**config.mk**
```make
export PLATFORM = asap7
export DESIGN_NAME = pwd_set_multi
export DESIGN_NICKNAME = d
export VERILOG_FILES = /design/src/rtl/pwd_set_multi.sv
export SDC_FILE = /design/constraint.sdc
export NUM_CORES = 1
export LEC_CHECK = 0
export ABC_CLOCK_PERIOD_IN_PS = 420
export BUFFER_PORTS_ARGS = -buffer_cell BUFx2_ASAP7_75t_R
export CAP_MARGIN = 20
export CELL_PAD_IN_SITES_DETAIL_PLACEMENT = 2
export CELL_PAD_IN_SITES_GLOBAL_PLACEMENT = 2
export CORE_ASPECT_RATIO = 0.7
export CORE_UTILIZATION = 37
export CORNER = WC
export CTS_BUF_LIST = BUFx2_ASAP7_75t_R BUFx4_ASAP7_75t_R BUFx8_ASAP7_75t_R
export DETAILED_ROUTE_END_ITERATION = 12
export PLACE_DENSITY = 0.8
export SYNTH_ARGS = -nofsm -noshare
export SYNTH_HDL_FRONTEND = slang
export SYNTH_SLANG_ARGS = --single-unit
```
**constraint.sdc**
```tcl
# times in ps, capacitances in fF
create_clock -name clk -period 420 [get_ports clk]
set_input_delay 42 -clock clk [delete_from_list [all_inputs] [get_ports clk]]
set_output_delay 42 -clock clk [all_outputs]
set_load 0.5 [all_outputs]
```
**src/rtl/pwd_set_multi.sv**
```systemverilog
// Password entry: captures a DIGITS-long code one digit per strobe, with backspace, confirm and optional timeout.
// Latency 1 cycle, all outputs registered; no backpressure, every strobe is one event. Optional double entry: PWSET_CONFIRM_TWICE_EN.
module pwd_set_multi #(
    parameter int DIGITS      = 3,
    parameter int DIGIT_W     = 4,
    parameter int TIMEOUT_CYC = 0
) (
    input  logic                          clk,
    input  logic                          rst,
    input  logic                          set,
    input  logic                          confirm,
    input  logic                          back,
    input  logic                          keyboard_en,
    input  logic [DIGIT_W-1:0]            keyboard_num,
    output logic [DIGITS-1:0]             seat,
    output logic [DIGITS*DIGIT_W-1:0]     setnum,
    output logic [$clog2(DIGITS+1)-1:0]   count,
    output logic                          setend,
    output logic                          set_led,
    output logic                          set_err
);
    localparam int CW = $clog2(DIGITS + 1);
    localparam int NW = DIGITS * DIGIT_W;
    localparam int TW = (TIMEOUT_CYC > 1) ? $clog2(TIMEOUT_CYC) : 1;
    localparam logic [CW-1:0] CNT_FULL = CW'(DIGITS);
    localparam logic [TW-1:0] TO_LAST  = TW'((TIMEOUT_CYC > 0) ? TIMEOUT_CYC - 1 : 0);

    localparam logic [1:0] IDLE   = 2'd0;
    localparam logic [1:0] ENTRY  = 2'd1;
`ifdef PWSET_CONFIRM_TWICE_EN
    localparam logic [1:0] VERIFY = 2'd2;
`endif
    localparam logic [1:0] DONE   = 2'd3;

    logic [1:0]        state, state_n;
    logic [NW-1:0]     setnum_n;
    logic [DIGITS-1:0] seat_n;
    logic [CW-1:0]     count_n;
    logic              set_err_n;
    logic [TW-1:0]     to_cnt, to_cnt_n;
    logic [NW-1:0]     work, work_n;
    logic [DIGITS-1:0] wseat_n;
    logic              active, accepted;
`ifdef PWSET_CONFIRM_TWICE_EN
    logic [NW-1:0]     sh_num, sh_num_n;
`endif

    always_comb begin
        state_n   = state;
        setnum_n  = setnum;
        seat_n    = seat;
        count_n   = count;
        set_err_n = 1'b0;
        to_cnt_n  = to_cnt;
        accepted  = 1'b0;
`ifdef PWSET_CONFIRM_TWICE_EN
        sh_num_n  = sh_num;
        // In VERIFY digits and backspace land in the shadow buffer; setnum stays frozen.
        work      = (state == VERIFY) ? sh_num : setnum;
        active    = (state == ENTRY) || (state == VERIFY);
`else
        work      = setnum;
        active    = (state == ENTRY);
`endif
        work_n    = work;
        wseat_n   = seat;

        if (set) begin
            state_n  = ENTRY;
            setnum_n = '1;
            seat_n   = '1;
            count_n  = '0;
            to_cnt_n = '0;
`ifdef PWSET_CONFIRM_TWICE_EN
            sh_num_n = '1;
`endif
        end else if (active) begin
            if (back) begin
                if (count != '0) begin
                    accepted = 1'b1;
                    count_n  = count - CW'(1);
                    for (int k = 0; k < DIGITS; k++) begin
                        if (CW'(k) == count_n) begin
                            work_n[(DIGITS-k)*DIGIT_W-1 -: DIGIT_W] = '1;
                            wseat_n[DIGITS-1-k] = 1'b1;
                        end
                    end
                end
            end else if (keyboard_en) begin
                if (count != CNT_FULL) begin
                    accepted = 1'b1;
                    count_n  = count + CW'(1);
                    for (int k = 0; k < DIGITS; k++) begin
                        if (CW'(k) == count) begin
                            work_n[(DIGITS-k)*DIGIT_W-1 -: DIGIT_W] = keyboard_num;
                            wseat_n[DIGITS-1-k] = 1'b0;
                        end
                    end
                end
            end

`ifdef PWSET_CONFIRM_TWICE_EN
            if (state == VERIFY) begin
                sh_num_n = work_n;
            end else begin
                setnum_n = work_n;
                seat_n   = wseat_n;
            end
`else
            setnum_n = work_n;
            seat_n   = wseat_n;
`endif

            if (!back && !keyboard_en && confirm) begin
                accepted = 1'b1;
                if (count != CNT_FULL) begin
                    set_err_n = 1'b1;
`ifdef PWSET_CONFIRM_TWICE_EN
                end else if (state == ENTRY) begin
                    state_n  = VERIFY;
                    count_n  = '0;
                    sh_num_n = '1;
                end else if (sh_num == setnum) begin
                    state_n  = DONE;
                end else begin
                    state_n   = ENTRY;
                    setnum_n  = '1;
                    seat_n    = '1;
                    count_n   = '0;
                    sh_num_n  = '1;
                    set_err_n = 1'b1;
                end
`else
                end else begin
                    state_n = DONE;
                end
`endif
            end

            // Inactivity timeout abandons the entry entirely.
            if (TIMEOUT_CYC > 0) begin
                if (accepted) begin
                    to_cnt_n = '0;
                end else if (to_cnt == TO_LAST) begin
                    state_n   = IDLE;
                    setnum_n  = '1;
                    seat_n    = '1;
                    count_n   = '0;
                    set_err_n = 1'b1;
                    to_cnt_n  = '0;
`ifdef PWSET_CONFIRM_TWICE_EN
                    sh_num_n  = '1;
`endif
                end else begin
                    to_cnt_n = to_cnt + TW'(1);
                end
            end
        end
    end

    always_ff @(posedge clk or posedge rst) begin
        if (rst) begin
            state   <= IDLE;
            setnum  <= '1;
            seat    <= '1;
            count   <= '0;
            setend  <= 1'b0;
            set_led <= 1'b0;
            set_err <= 1'b0;
            to_cnt  <= '0;
`ifdef PWSET_CONFIRM_TWICE_EN
            sh_num  <= '1;
`endif
        end else begin
            state   <= state_n;
            setnum  <= setnum_n;
            seat    <= seat_n;
            count   <= count_n;
            setend  <= (state_n == DONE);
            set_led <= (state_n == DONE);
            set_err <= set_err_n;
            to_cnt  <= to_cnt_n;
`ifdef PWSET_CONFIRM_TWICE_EN
            sh_num  <= sh_num_n;
`endif
        end
    end
endmodule

```
---- Yosys cells after proc, flatten, opt, wreduce, memory -nomap -nowiden ----
Index checks and enable logic that the tools add are counted.
storage, ports and cells
  bits in registers ....................... 21
  output and inout bits ................... 20
  bits of input ports ..................... 10
  word-level logic and storage cells ...... 78
cells by class
  eq/ne operators ......................... 11
  add/sub/neg operators ................... 2
  reduce and logical (&&, ||, !) cells .... 17
  multiplexer cells ....................... 38
operators by type and width
  operator                                                count
  2-to-1 mux 12 bit                                       6
  2-to-1 mux 4 bit                                        6
  2-to-1 mux 2 bit                                        10
  2-to-1 mux 3 bit                                        6
  AND reduction 6 bit                                     3
  nonzero test 3 bit                                      5
  inequality test 3 x 2 -> 1 bit (second input constant)  4
  2-to-1 mux 1 bit                                        10
  equality test 1 x 2 -> 1 bit (first input constant)     2
  equality test 2 bit (first input constant)              2
  logical NOT 2 bit                                       2
  AND reduction 4 bit                                     1
  nonzero test 2 bit                                      2
  adder 2 x 1 -> 2 bit (second input constant)            1
  equality test 2 x 1 -> 1 bit (second input constant)    1
  equality test 2 bit (second input constant)             1
  logical AND 1 bit                                       2
  logical NOT 1 bit                                       2
  inequality test 2 bit (second input constant)           1
  subtractor 2 x 1 -> 2 bit (second input constant)       1

---- Logic depth before layout (Yosys ltp) ----
Gate-level depths: netlist of run 1.
  depth after elaboration ................. 7
  gate-level depth with buffers ........... 6
  gate-level depth less buffers ........... 4

---- Worst setup path before layout of run 1 ----
OpenSTA, ideal clock, no wires.
  path kind ............................... register to register
  start ................................... register count[1]
  end ..................................... register set_led
  stages on the path, launching flop included .. 6
  library setup time ...................... 33.4 ps
  slack ................................... 91.1 ps
  path buffers ............................ 1
  required time ........................... 386.6 ps
  arrival ................................. 295.5 ps
  period minus slack after synthesis ...... 328.9 ps
  path through ............................ DFFASRHQNx1 BUFx6f OR2x2 OR5x1 AOI21x1 AND2x4
between the ends
  longest elaborated chain between the ends .. 6
ends and longest elaborated chain
  element                   line  RTL
  start: declaration        17    output logic [$clog2(DIGITS+1)-1:0] count,
  start signal: assignment  178   count <= count_n;
  inequality test 2 bit     116   if (count != CNT_FULL) begin
  2-to-1 mux 2 bit          116
  2-to-1 mux 2 bit          114   if (!back && !keyboard_en && confirm) begin
  2-to-1 mux 2 bit          77    end else if (active) begin
  2-to-1 mux 2 bit          68    if (set) begin
  net state_n[1]            35    logic [1:0] state, state_n;
  equality test 2 bit       180   set_led <= (state_n == DONE);
  end signal: assignment    180
  end: declaration          19    output logic set_led,
The timed path passes the listed nets, and every way through them passes these cells.
A chain may end at the register's enable or synchronous reset.

---- Worst setup path in the final report of run 1 ----
  start ................................... register count[0]
  end ..................................... register count[1]
between the ends
  longest elaborated chain between the ends .. 6
  elaborated cells on any way between the ends .. 13
  classes of those cells .................. 2 x add/sub; 2 x eq/ne; 6 x mux; 3 x reduce/logical
ends and longest elaborated chain
  element               line  RTL
  adder 2 x 1 -> 2 bit  92    count_n = count + CW'(1);
  2-to-1 mux 2 bit      90    if (count != CNT_FULL) begin
  2-to-1 mux 2 bit      89    end else if (keyboard_en) begin
  2-to-1 mux 2 bit      78    if (back) begin
  2-to-1 mux 2 bit      77
  2-to-1 mux 2 bit      68
Parallel ways exist; a longest one is shown, timed or not. The select of a mux whose other input is x is not followed.

==> results of run 1 <==
-- synth_stat cells, drive strengths merged --
cell and number:
OA31 1, INV 29, NAND2 4, NOR2 2
XOR2 1, AND5 5, OR4 6, AO221 1
AO31 5, OA21 10, OR2 3, BUF 7
OR5 1, AND4 1, AND3 4, NAND3 2
AND2 1, AOI21 8, AO21 3, OR3 4
DFFASRHQN 21, TIEHI 1, NOR3 1
-- power breakdown --
group          internal [W]  switching [W]   total, W
sequential        0.0000448     0.00000350  0.0000484
combinational     0.0000147      0.0000181  0.0000329
clock            0.00000756      0.0000138  0.0000214
total             0.0000671      0.0000354   0.000103
-- state kept, by name, indices dropped and copies added (netlist names) --
signal   flops
setnum      12
state        2
seat         3
set_err      1
set_led      1
count        2
-- final timing paths --
check | startpoint | endpoint | slack (ps) | depth (start not counted)
setup / recovery | count[0]$_DFFE_PP0P_ | count[1]$_DFFE_PP0P_ | 39 | 4
hold / removal | set | state[1]$_DFF_PP0_ | 6 | 2
setup reg to reg | count[0]$_DFFE_PP0P_ | count[1]$_DFFE_PP0P_ | 39 | 4
hold reg to reg | seat[2]$_DFFE_PP1P_ | seat[2]$_DFFE_PP1P_ | 83 | 1
max in group asynchronous | rst | setnum[6]$_DFFE_PP1P_ | 298 | 3
min in group asynchronous | rst | count[0]$_DFFE_PP0P_ | 28 | 3
-- logic make-up after synthesis --
family | Yosys count | synth area share, %
compound gates | 28 | 21.3
xor+xnor | 1 | 0.906
buf+inv | 36 | 11.9
flops | 21 | 45.0
other cells | 1 | 0.247
simple gates | 34 | 20.7
-- metrics by stage --
step	setup slack [ps]	instance area, um^2	utilization [%]	hold WS [ps]
after global placement	59.1	21.2	45.5	84.6
final	38.8	21.4	46.1	5.98
after global routing	30.7	21.4	46.1	6.67
after CTS	40.3	21.4	46.1	4.05
after detailed placement	52.0	21.2	45.5	85.1
after floorplan	91.1	18.6	-	56.6
-- critical path, delay by kind of cell, from the launching register on --
| kind | cells | cell delay (ps) |
|---|---|---|
| flops | 1 | 137 |
| compound gates | 2 | 96 |
| simple gates | 2 | 119 |
-- area by class of cell --
type	count	area (um^2)
tie cells	21	0.919
inverters	29	1.27
flip-flops and latches	21	7.96
multi-input cells	63	7.60
fillers	320	25.1
well taps	42	1.22
repair buffers	30	2.19
clock buffers	4	0.292
-- per-layer routing --
metal	up-vias	GRT usage, %	wire length (um)	part of all wire, %
M1	476	-	-	-
M2	672	13.9	163	43
M3	59	11.2	172	45
M4	19	2.52	28	7.3
M5	0	1.82	16	4.2
M6	0	0	0	0
M7	-	0	0	0
==> run_results.csv, run 1 <==
group,metric,value,unit
clock_network,cts_tree,"done",
synthesis,ys_seq_area_share,45.0,%
setup_path,worstPathArrival,425,ps
global_route,grt-ovfl-total,0,
timing,rsz0062_at_grt,"false",
die,placementRows,21,
timing,skew,7.96,ps
clock_network,path_clk_slew,56,ps
die,fp.dieW,10.3,um
setup_path,path_class,"reg2reg",
routing,drt-wirelength-per-cell,1.81,um
setup_path,crit_path_max_incr_delay,137,ps
synthesis,synth_area_leader_cell,"DFFASRHQNx1",
clock_network,clock_sinks,21,
global_route,track_usage,5.99,%
routing,drt_iter0_drc,52,
routing,antenna_left,0,
clock_network,clockBufferDepth,2,
clock_network,post-cts-setup-buffers,0,
synthesis,synth_area,17.7,um^2
final_layout,layout_common_cells,"BUFx2 (34), INVx1 (29), DFFASRHQNx1 (21), TIEHIx1 (21), OA21x2 (10)",
synthesis,netlist.area_leader.share,45.0,%
die,io_pins,30,
die,die_h,7.79,um
clock_network,hold_buffers,0,
global_route,grt_max_degree,22,
run_status,outcome,"finished clean",
clock_network,root_buffer,"BUFx2",
synthesis,synth-seq-cells,21,
global_route,grt_pass1_vias,1211,
clock_network,clk-insertion-delay-late,71,ps
placed_design,dp.cells,206,
timing,slew_violations,0,
synthesis,ys_types,27,
timing,max_freq,2620,MHz
setup_path,crit_chain,"OA21x2 > OR2x2 > AND3x1 > AO21x1",
routing,viasPerCell,5.84,
routing,finalWirelength,381,um
final_layout,drive_gt1_share,34.5,%
timing,fin_tns_setup,0,ps
worst_hold_path,hold_class,"in2reg",
timing,min_period_over_period,90.8,%
die,core,46.5,um^2
synthesis,yosys-top-cells-area,"DFFASRHQNx1 (45%), INVx1 (7.2%), AO31x2 (6.6%)",
clock_network,cts-buffers-inserted,3,
final_layout,area_delta_synth_final,21.2,%
timing,fin_crit,381,ps
placed_design,numPortBuffers,29,
synthesis,synthCells,121,
final_layout,final_common_cell,"BUFx2",
routing,vias,1226,
final_layout,stdcell_count,210,
synthesis,syn_avg_cell_area,0.146,um^2
clock_network,cts_resized,0,
power,ir_drop,1270,uV
placed_design,place_hpwl,307,um
timing,setup_viol,0,
routing,drcViolationCount,0,
setup_path,startpoint_type,"register",
timing,tightestPinTransition,181,ps
setup_path,crit_required,464,ps
setup_path,crit_path_max_fanout,8,
power,p_per_area,4790,nW/um^2
run,drv_cap,0,
final_layout,n_antenna_cell,0,
die,die_area,79.9,um^2
setup_path,cp-end-kind,"register",
synthesis,synth_warnings,1,
global_route,grt_pass1_wl,618,um
routing,firstDrtPassIters,2,
placed_design,gp_congestion,0.507,
die,initial_core_util,38.0,%
clock_network,cts-htree-levels,1,
power,leakagePower,201,nW
final_layout,fin_nets,179,
setup_path,crit_slowest_cell,"DFFASRHQNx1",
timing,hold_viol_final,0,
timing,max_slew_margin,43.3,%
power,fin_total_pwr,0.000103,W
Note: power is estimated with default switching activity, not from simulation.
==> inputs of run 2 (changes only) <==
--- a/config.mk
+++ b/config.mk
@@ -5,13 +5,14 @@
 export SDC_FILE = /design/constraint.sdc
 export NUM_CORES = 1
 export LEC_CHECK = 0
+export ABC_AREA = 1
 export ABC_CLOCK_PERIOD_IN_PS = 420
 export BUFFER_PORTS_ARGS = -buffer_cell BUFx2_ASAP7_75t_R
 export CAP_MARGIN = 20
 export CELL_PAD_IN_SITES_DETAIL_PLACEMENT = 2
 export CELL_PAD_IN_SITES_GLOBAL_PLACEMENT = 2
 export CORE_ASPECT_RATIO = 0.7
-export CORE_UTILIZATION = 37
+export CORE_UTILIZATION = 38
 export CORNER = WC
 export CTS_BUF_LIST = BUFx2_ASAP7_75t_R BUFx4_ASAP7_75t_R BUFx8_ASAP7_75t_R
 export DETAILED_ROUTE_END_ITERATION = 12
==> run 2 against run 1 <==
Net effect:
- flip-flop and latch count is the same
- routed wire length grew 16%
- non-clock buffer count grew 7
- hold slack lost 3.4 ps
- critical path depth grew 2
- clock-buffer cell count is the same
- combinational power grew to 4.1 times the previous value
- cell area grew 18%
- register-to-register slack lost 21 ps
- critical path type unchanged
- synthesized cell count grew 18%
==> run_results.csv, run 2 <==
group,metric,value,unit
run_status,outcome,"finished clean",
setup_path,worstPathArrival,448,ps
timing,fin_tns_setup,0,ps
placed_design,placed_area,24.9,um^2
clock_network,cts_tree,"done",
routing,vias,1375,
routing,viasPerCell,5.68,
routing,firstDrtPassIters,2,
clock_network,cts_resized,0,
timing,min_period_over_period,95.7,%
final_layout,fin_nets,209,
routing,drt-wirelength-per-cell,1.82,um
die,initial_core_util,40.0,%
synthesis,yosys-top-cells-area,"DFFASRHQNx1 (38%), NAND3x1 (11%), OAI21x1 (11%)",
global_route,grt_pass1_vias,1425,
global_route,track_usage,6.67,%
setup_path,path_class,"reg2reg",
clock_network,clock_sinks,21,
synthesis,netlist.area_leader.share,37.9,%
synthesis,synth_area_leader_cell,"DFFASRHQNx1",
routing,antenna_left,0,
die,io_pins,30,
timing,rsz0062_at_grt,"false",
clock_network,clk-insertion-delay-late,71,ps
clock_network,cts-buffers-inserted,3,
die,fp.dieW,10.9,um
clock_network,path_clk_slew,56,ps
timing,fin_hold_ws,2.59,ps
synthesis,syn_avg_cell_area,0.147,um^2
global_route,grt_pass1_wl,748,um
clock_network,cts-htree-levels,1,
final_layout,n_antenna_cell,0,
timing,hold_viol_final,0,
synthesis,synthCells,143,
timing,max_slew_margin,57.7,%
timing,tightestPinTransition,135,ps
clock_network,root_buffer,"BUFx2",
global_route,grt-ovfl-total,0,
final_layout,final_common_cell,"BUFx2",
die,core,52.6,um^2
setup_path,crit_path_max_fanout,6,
placed_design,place_hpwl,369,um
power,leakagePower,208,nW
setup_path,startpoint_type,"register",
timing,skew,6.26,ps
synthesis,netlist_top_cells_count,"INVx1 (25), DFFASRHQNx1 (21), OAI21x1 (19), NAND3x1 (15), NAND2x2 (13)",
synthesis,synth_warnings,1,
synthesis,synth_area,21.0,um^2
setup_path,cp-end-kind,"register",
power,ir_drop,2550,uV
routing,drt_iter0_drc,5,
global_route,grt_max_degree,14,
placed_design,gp_congestion,0.510,
timing,setup_viol,0,
placed_design,numPortBuffers,29,
final_layout,fill_cells,364,
power,fin_total_pwr,0.000238,W
final_layout,top_regs,"setnum: 12 flops, seat: 3 flops",
timing,fin_crit,402,ps
routing,drcViolationCount,0,
final_layout,final_cell_area,25.2,um^2
final_layout,largest_register_ffs,12,
power,p_per_area,9420,nW/um^2
synthesis,synth-seq-cells,21,
synthesis,async_reset_ff_share,100,%
run,drv_cap,0,
die,die_h,8.22,um
final_layout,layout_common_cells,"BUFx2 (37), INVx1 (25), DFFASRHQNx1 (21), TIEHIx1 (21), OAI21x1 (19)",
synthesis,ys_types,23,
synthesis,yosys_most_used_dff,"DFFASRHQNx1",
synthesis,ys_seq_area_share,37.9,%
die,placementRows,22,
clock_network,post-cts-setup-buffers,0,
clock_network,clockBufferDepth,2,
final_layout,drive_gt1_share,36.9,%
timing,slew_violations,0,
worst_hold_path,hold_class,"in2reg",
routing,finalWirelength,441,um
final_layout,area_delta_synth_final,20.0,%
final_layout,largest-register,"setnum",
setup_path,crit_required,466,ps
synthesis,synth_most_common_cell,"INVx1",
timing,max_freq,2490,MHz
die,die_area,89.5,um^2
run 2: cell count changes in the layout (fill, tap and decap cells not counted), sizes merged, moves of 4 or more:
cell	change
OA21	-10
AO31	-5
OAI21	+19
NAND3	+14
AND5	-4
NOR2	+5
OR4	-6
BUF	+7
AOI21	-5
INV	+4
NAND2	+21
run 2: what timing repair did:
action                                  4_1_cts  5_1_grt
endpoints found under the hold margin         6        0
endpoints found under the setup margin        0        0
hold buffers                                  1        0
run 2: cell type report:
class	instances	area (um^2)	share of cell area, %
Inverter	33	1.59	6.30
Sequential cell	21	7.96	31.5
Timing Repair Buffer	37	2.84	11.3
Tie cell	21	0.919	3.64
Multi-Input combinational cell	82	10.4	41.0
Clock buffer	4	0.292	1.16
Tap cell	44	1.28	5.08
run 2: report_power, final:
group	total [W]	leakage, nW	switching, W	internal, W
clock	0.0000217	3.77	0.0000142	0.00000756
combinational	0.000135	152	0.0000792	0.0000553
sequential	0.0000813	52.6	0.00000981	0.0000715
total	0.000238	208	0.000103	0.000134
run 2: cells by family after synthesis:
kind of cell,share of synthesized area (%)
and+or+nand+nor,35.0
other,0.208
buffers and inverters,12.7
DFF,37.9
xor gates and xnor gates,0.763
AOI/OAI and AO/OA,13.5
run 2: final timing paths:
kind,cells past startpoint,start,slack (ps),endpoint
hold reg to reg,1,state[1]$_DFF_PP0_,89,state[1]$_DFF_PP0_
hold / removal,2,set,3,state[1]$_DFF_PP0_
setup / recovery,6,count[0]$_DFFE_PP0P_,18,setnum[10]$_DFFE_PP1P_
setup reg to reg,6,count[0]$_DFFE_PP0P_,18,setnum[10]$_DFFE_PP1P_
max in group asynchronous,4,rst,258,seat[0]$_DFFE_PP1P_
min in group asynchronous,3,rst,16,count[1]$_DFFE_PP0P_
run 2: critical path, stage by stage, from the launching register on:
cell and delay [ps]:
DFFASRHQNx1 145, NAND2x1 52, AND2x2 40, AOI21x1 38
INVx2 49, OAI21x1 29, NAND2x2 22
run 2: through the flow:
step	setup slack [ps]	util (%)	instances
after floorplan	46.6	-	163
after global routing	0.760	48.0	242
after global placement	32.3	47.3	237
final	18.3	48.0	242
after CTS	17.3	48.0	242
after detailed placement	24.8	47.3	237
run 2: routing by layer:
layer  wire length [um]  GRT usage [%]
M2                  189           15.0
M3                  208           13.0
M4                   26           2.60
M5                   16           1.97
M6                    0              0
M7                    0              0
==> inputs of run 3 (changes only) <==
--- a/config.mk
+++ b/config.mk
@@ -17,6 +17,7 @@
 export CTS_BUF_LIST = BUFx2_ASAP7_75t_R BUFx4_ASAP7_75t_R BUFx8_ASAP7_75t_R
 export DETAILED_ROUTE_END_ITERATION = 12
 export PLACE_DENSITY = 0.8
+export RECOVER_POWER = 50
 export SYNTH_ARGS = -nofsm -noshare
 export SYNTH_HDL_FRONTEND = slang
 export SYNTH_SLANG_ARGS = --single-unit
==> run 3 against run 2 <==
Net effect:
- die area unchanged
- core utilization is 0.083 points lower
- critical endpoint unchanged
- global-route usage unchanged
- highest routed layer unchanged
- setup slack lost 0.21 ps
- combinational power about the same
- largest power group unchanged
==> run_results.csv, run 3 (synthesis results as in run 2) <==
group,metric,value,unit
run_status,outcome,"finished clean",
setup_path,crit_slowest_cell,"DFFASRHQNx1",
clock_network,cts-buffers-inserted,3,
timing,tightestPinTransition,134,ps
timing,hold_viol_final,0,
routing,drt-wirelength-per-cell,1.82,um
clock_network,root_buffer,"BUFx2",
placed_design,place_hpwl,369,um
setup_path,startpoint,"count[0]$_DFFE_PP0P_",
timing,fin_tns_setup,0,ps
clock_network,clock_sinks,21,
placed_design,dp_slack,24.8,ps
routing,drt_iter0_drc,5,
placed_design,gp_congestion,0.510,
setup_path,regToRegStartpoint,"count[0]$_DFFE_PP0P_",
timing,min_period_over_period,95.7,%
final_layout,n_antenna_cell,0,
timing,slew_violations,0,
setup_path,path_class,"reg2reg",
die,io_pins,30,
timing,max_freq,2490,MHz
clock_network,clk-insertion-delay-late,71,ps
final_layout,final_common_cell,"BUFx2",
global_route,grt-ovfl-total,0,
routing,vias,1373,
power,leakagePower,207,nW
power,fin_total_pwr,0.000238,W
timing,setup_viol,0,
die,core,52.6,um^2
worst_hold_path,hold_class,"in2reg",
timing,rsz0062_at_grt,"false",
die,fp.dieW,10.9,um
timing,max_slew_margin,58.1,%
routing,antenna_left,0,
routing,drcViolationCount,0,
final_layout,area_delta_synth_final,19.8,%
clock_network,post-cts-setup-buffers,0,
final_layout,layout_common_cells,"BUFx2 (38), INVx1 (25), DFFASRHQNx1 (21), TIEHIx1 (21), OAI21x1 (19)",
final_layout,largest_register_ffs,12,
setup_path,cp-end-kind,"register",
timing,fin_ws,18.0,ps
die,die_area,89.5,um^2
timing,skew,6.37,ps
routing,finalWirelength,441,um
clock_network,path_clk_slew,56,ps
die,placementRows,22,
final_layout,drive_gt1_share,36.9,%
setup_path,crit_required,466,ps
die,initial_core_util,40.0,%
placed_design,numPortBuffers,29,
final_layout,top_regs,"setnum: 12 flops, seat: 3 flops",
setup_path,crit_chain,"NAND2x1 > AND2x2 > AOI21x1 > INVx2 > OAI21x1 > NAND2x2",
final_layout,largest-register,"setnum",
power,ir_drop,2550,uV
clock_network,cts_tree,"done",
global_route,track_usage,6.67,%
worst_hold_path,holdCritStartpoint,"set",
global_route,grt_max_degree,14,
setup_path,crit_path_max_incr_delay,145,ps
setup_path,crit_path_max_fanout,6,
global_route,grt_pass1_vias,1425,
timing,fin_crit,402,ps
routing,firstDrtPassIters,2,
routing,viasPerCell,5.67,
setup_path,worstPathArrival,448,ps
clock_network,cts-htree-levels,1,
run,drv_cap,0,
setup_path,startpoint_type,"register",
final_layout,fin_nets,209,
clock_network,clockBufferDepth,2,
die,die_h,8.22,um
global_route,grt_pass1_wl,748,um
final_layout,utilization,47.9,%
power,p_per_area,9430,nW/um^2
## run 3: cell count changes in the layout (fill, tap and decap cells not counted)
cell and delta:
BUFx2 +1, BUFx5 -1
## run 3: critical path, delay by kind of cell (launching register included)
kind,cells,cell delay [ps]
AO/OA/AOI/OAI,2,67
flip-flops,1,145
AND/OR/NAND/NOR,3,114
buffers and inverters,1,49
## run 3: per-stage QoR
stage	cell area [um^2]	hold slack, ps	cells
floorplan	21.9	55.2	163
global placement	24.9	82.4	237
detailed placement	24.9	80.2	237
CTS	25.2	0.909	242
global route	25.2	0.576	242
finish	25.2	2.59	242
## run 3: layout make-up
cell class	instances	area (um^2)
Fill cell	365	27.4
Multi-Input combinational cell	82	10.4
Sequential cell	21	7.96
Timing Repair Buffer	37	2.80
Inverter	33	1.59
Tap cell	44	1.28
Tie cell	21	0.919
Clock buffer	4	0.292
## run 3: final timing paths
check / cells after the start / end / slack [ps]
setup / recovery: 6 / setnum[10]$_DFFE_PP1P_ / 18
hold / removal: 2 / state[1]$_DFF_PP0_ / 3
setup reg to reg: 6 / setnum[10]$_DFFE_PP1P_ / 18
hold reg to reg: 1 / state[1]$_DFF_PP0_ / 89
max in group asynchronous: 4 / seat[0]$_DFFE_PP1P_ / 226
min in group asynchronous: 3 / count[1]$_DFFE_PP0P_ / 15
## run 3: repair_timing
action,4_1_cts,5_1_grt
hold buffers,1,0
gates resized for setup,0,0
hold endpoints to repair,6,0
## run 3: report_power, final
group	leakage, nW	total (W)	switching, W	internal (W)
Clock	3.77	0.0000218	0.0000142	0.00000756
Sequential	52.6	0.0000813	0.00000981	0.0000715
Combinational	151	0.000135	0.0000792	0.0000552
## run 3: layer usage
metal  track usage (%)  routed length (um)  up-vias
M1                   -                   -      526
M2                15.0                 189      780
M3                13.0                 208       48
M4                2.60                  26       19
M5                1.97                  16        0
M6                   0                   0        0
M7                   0                   0        -
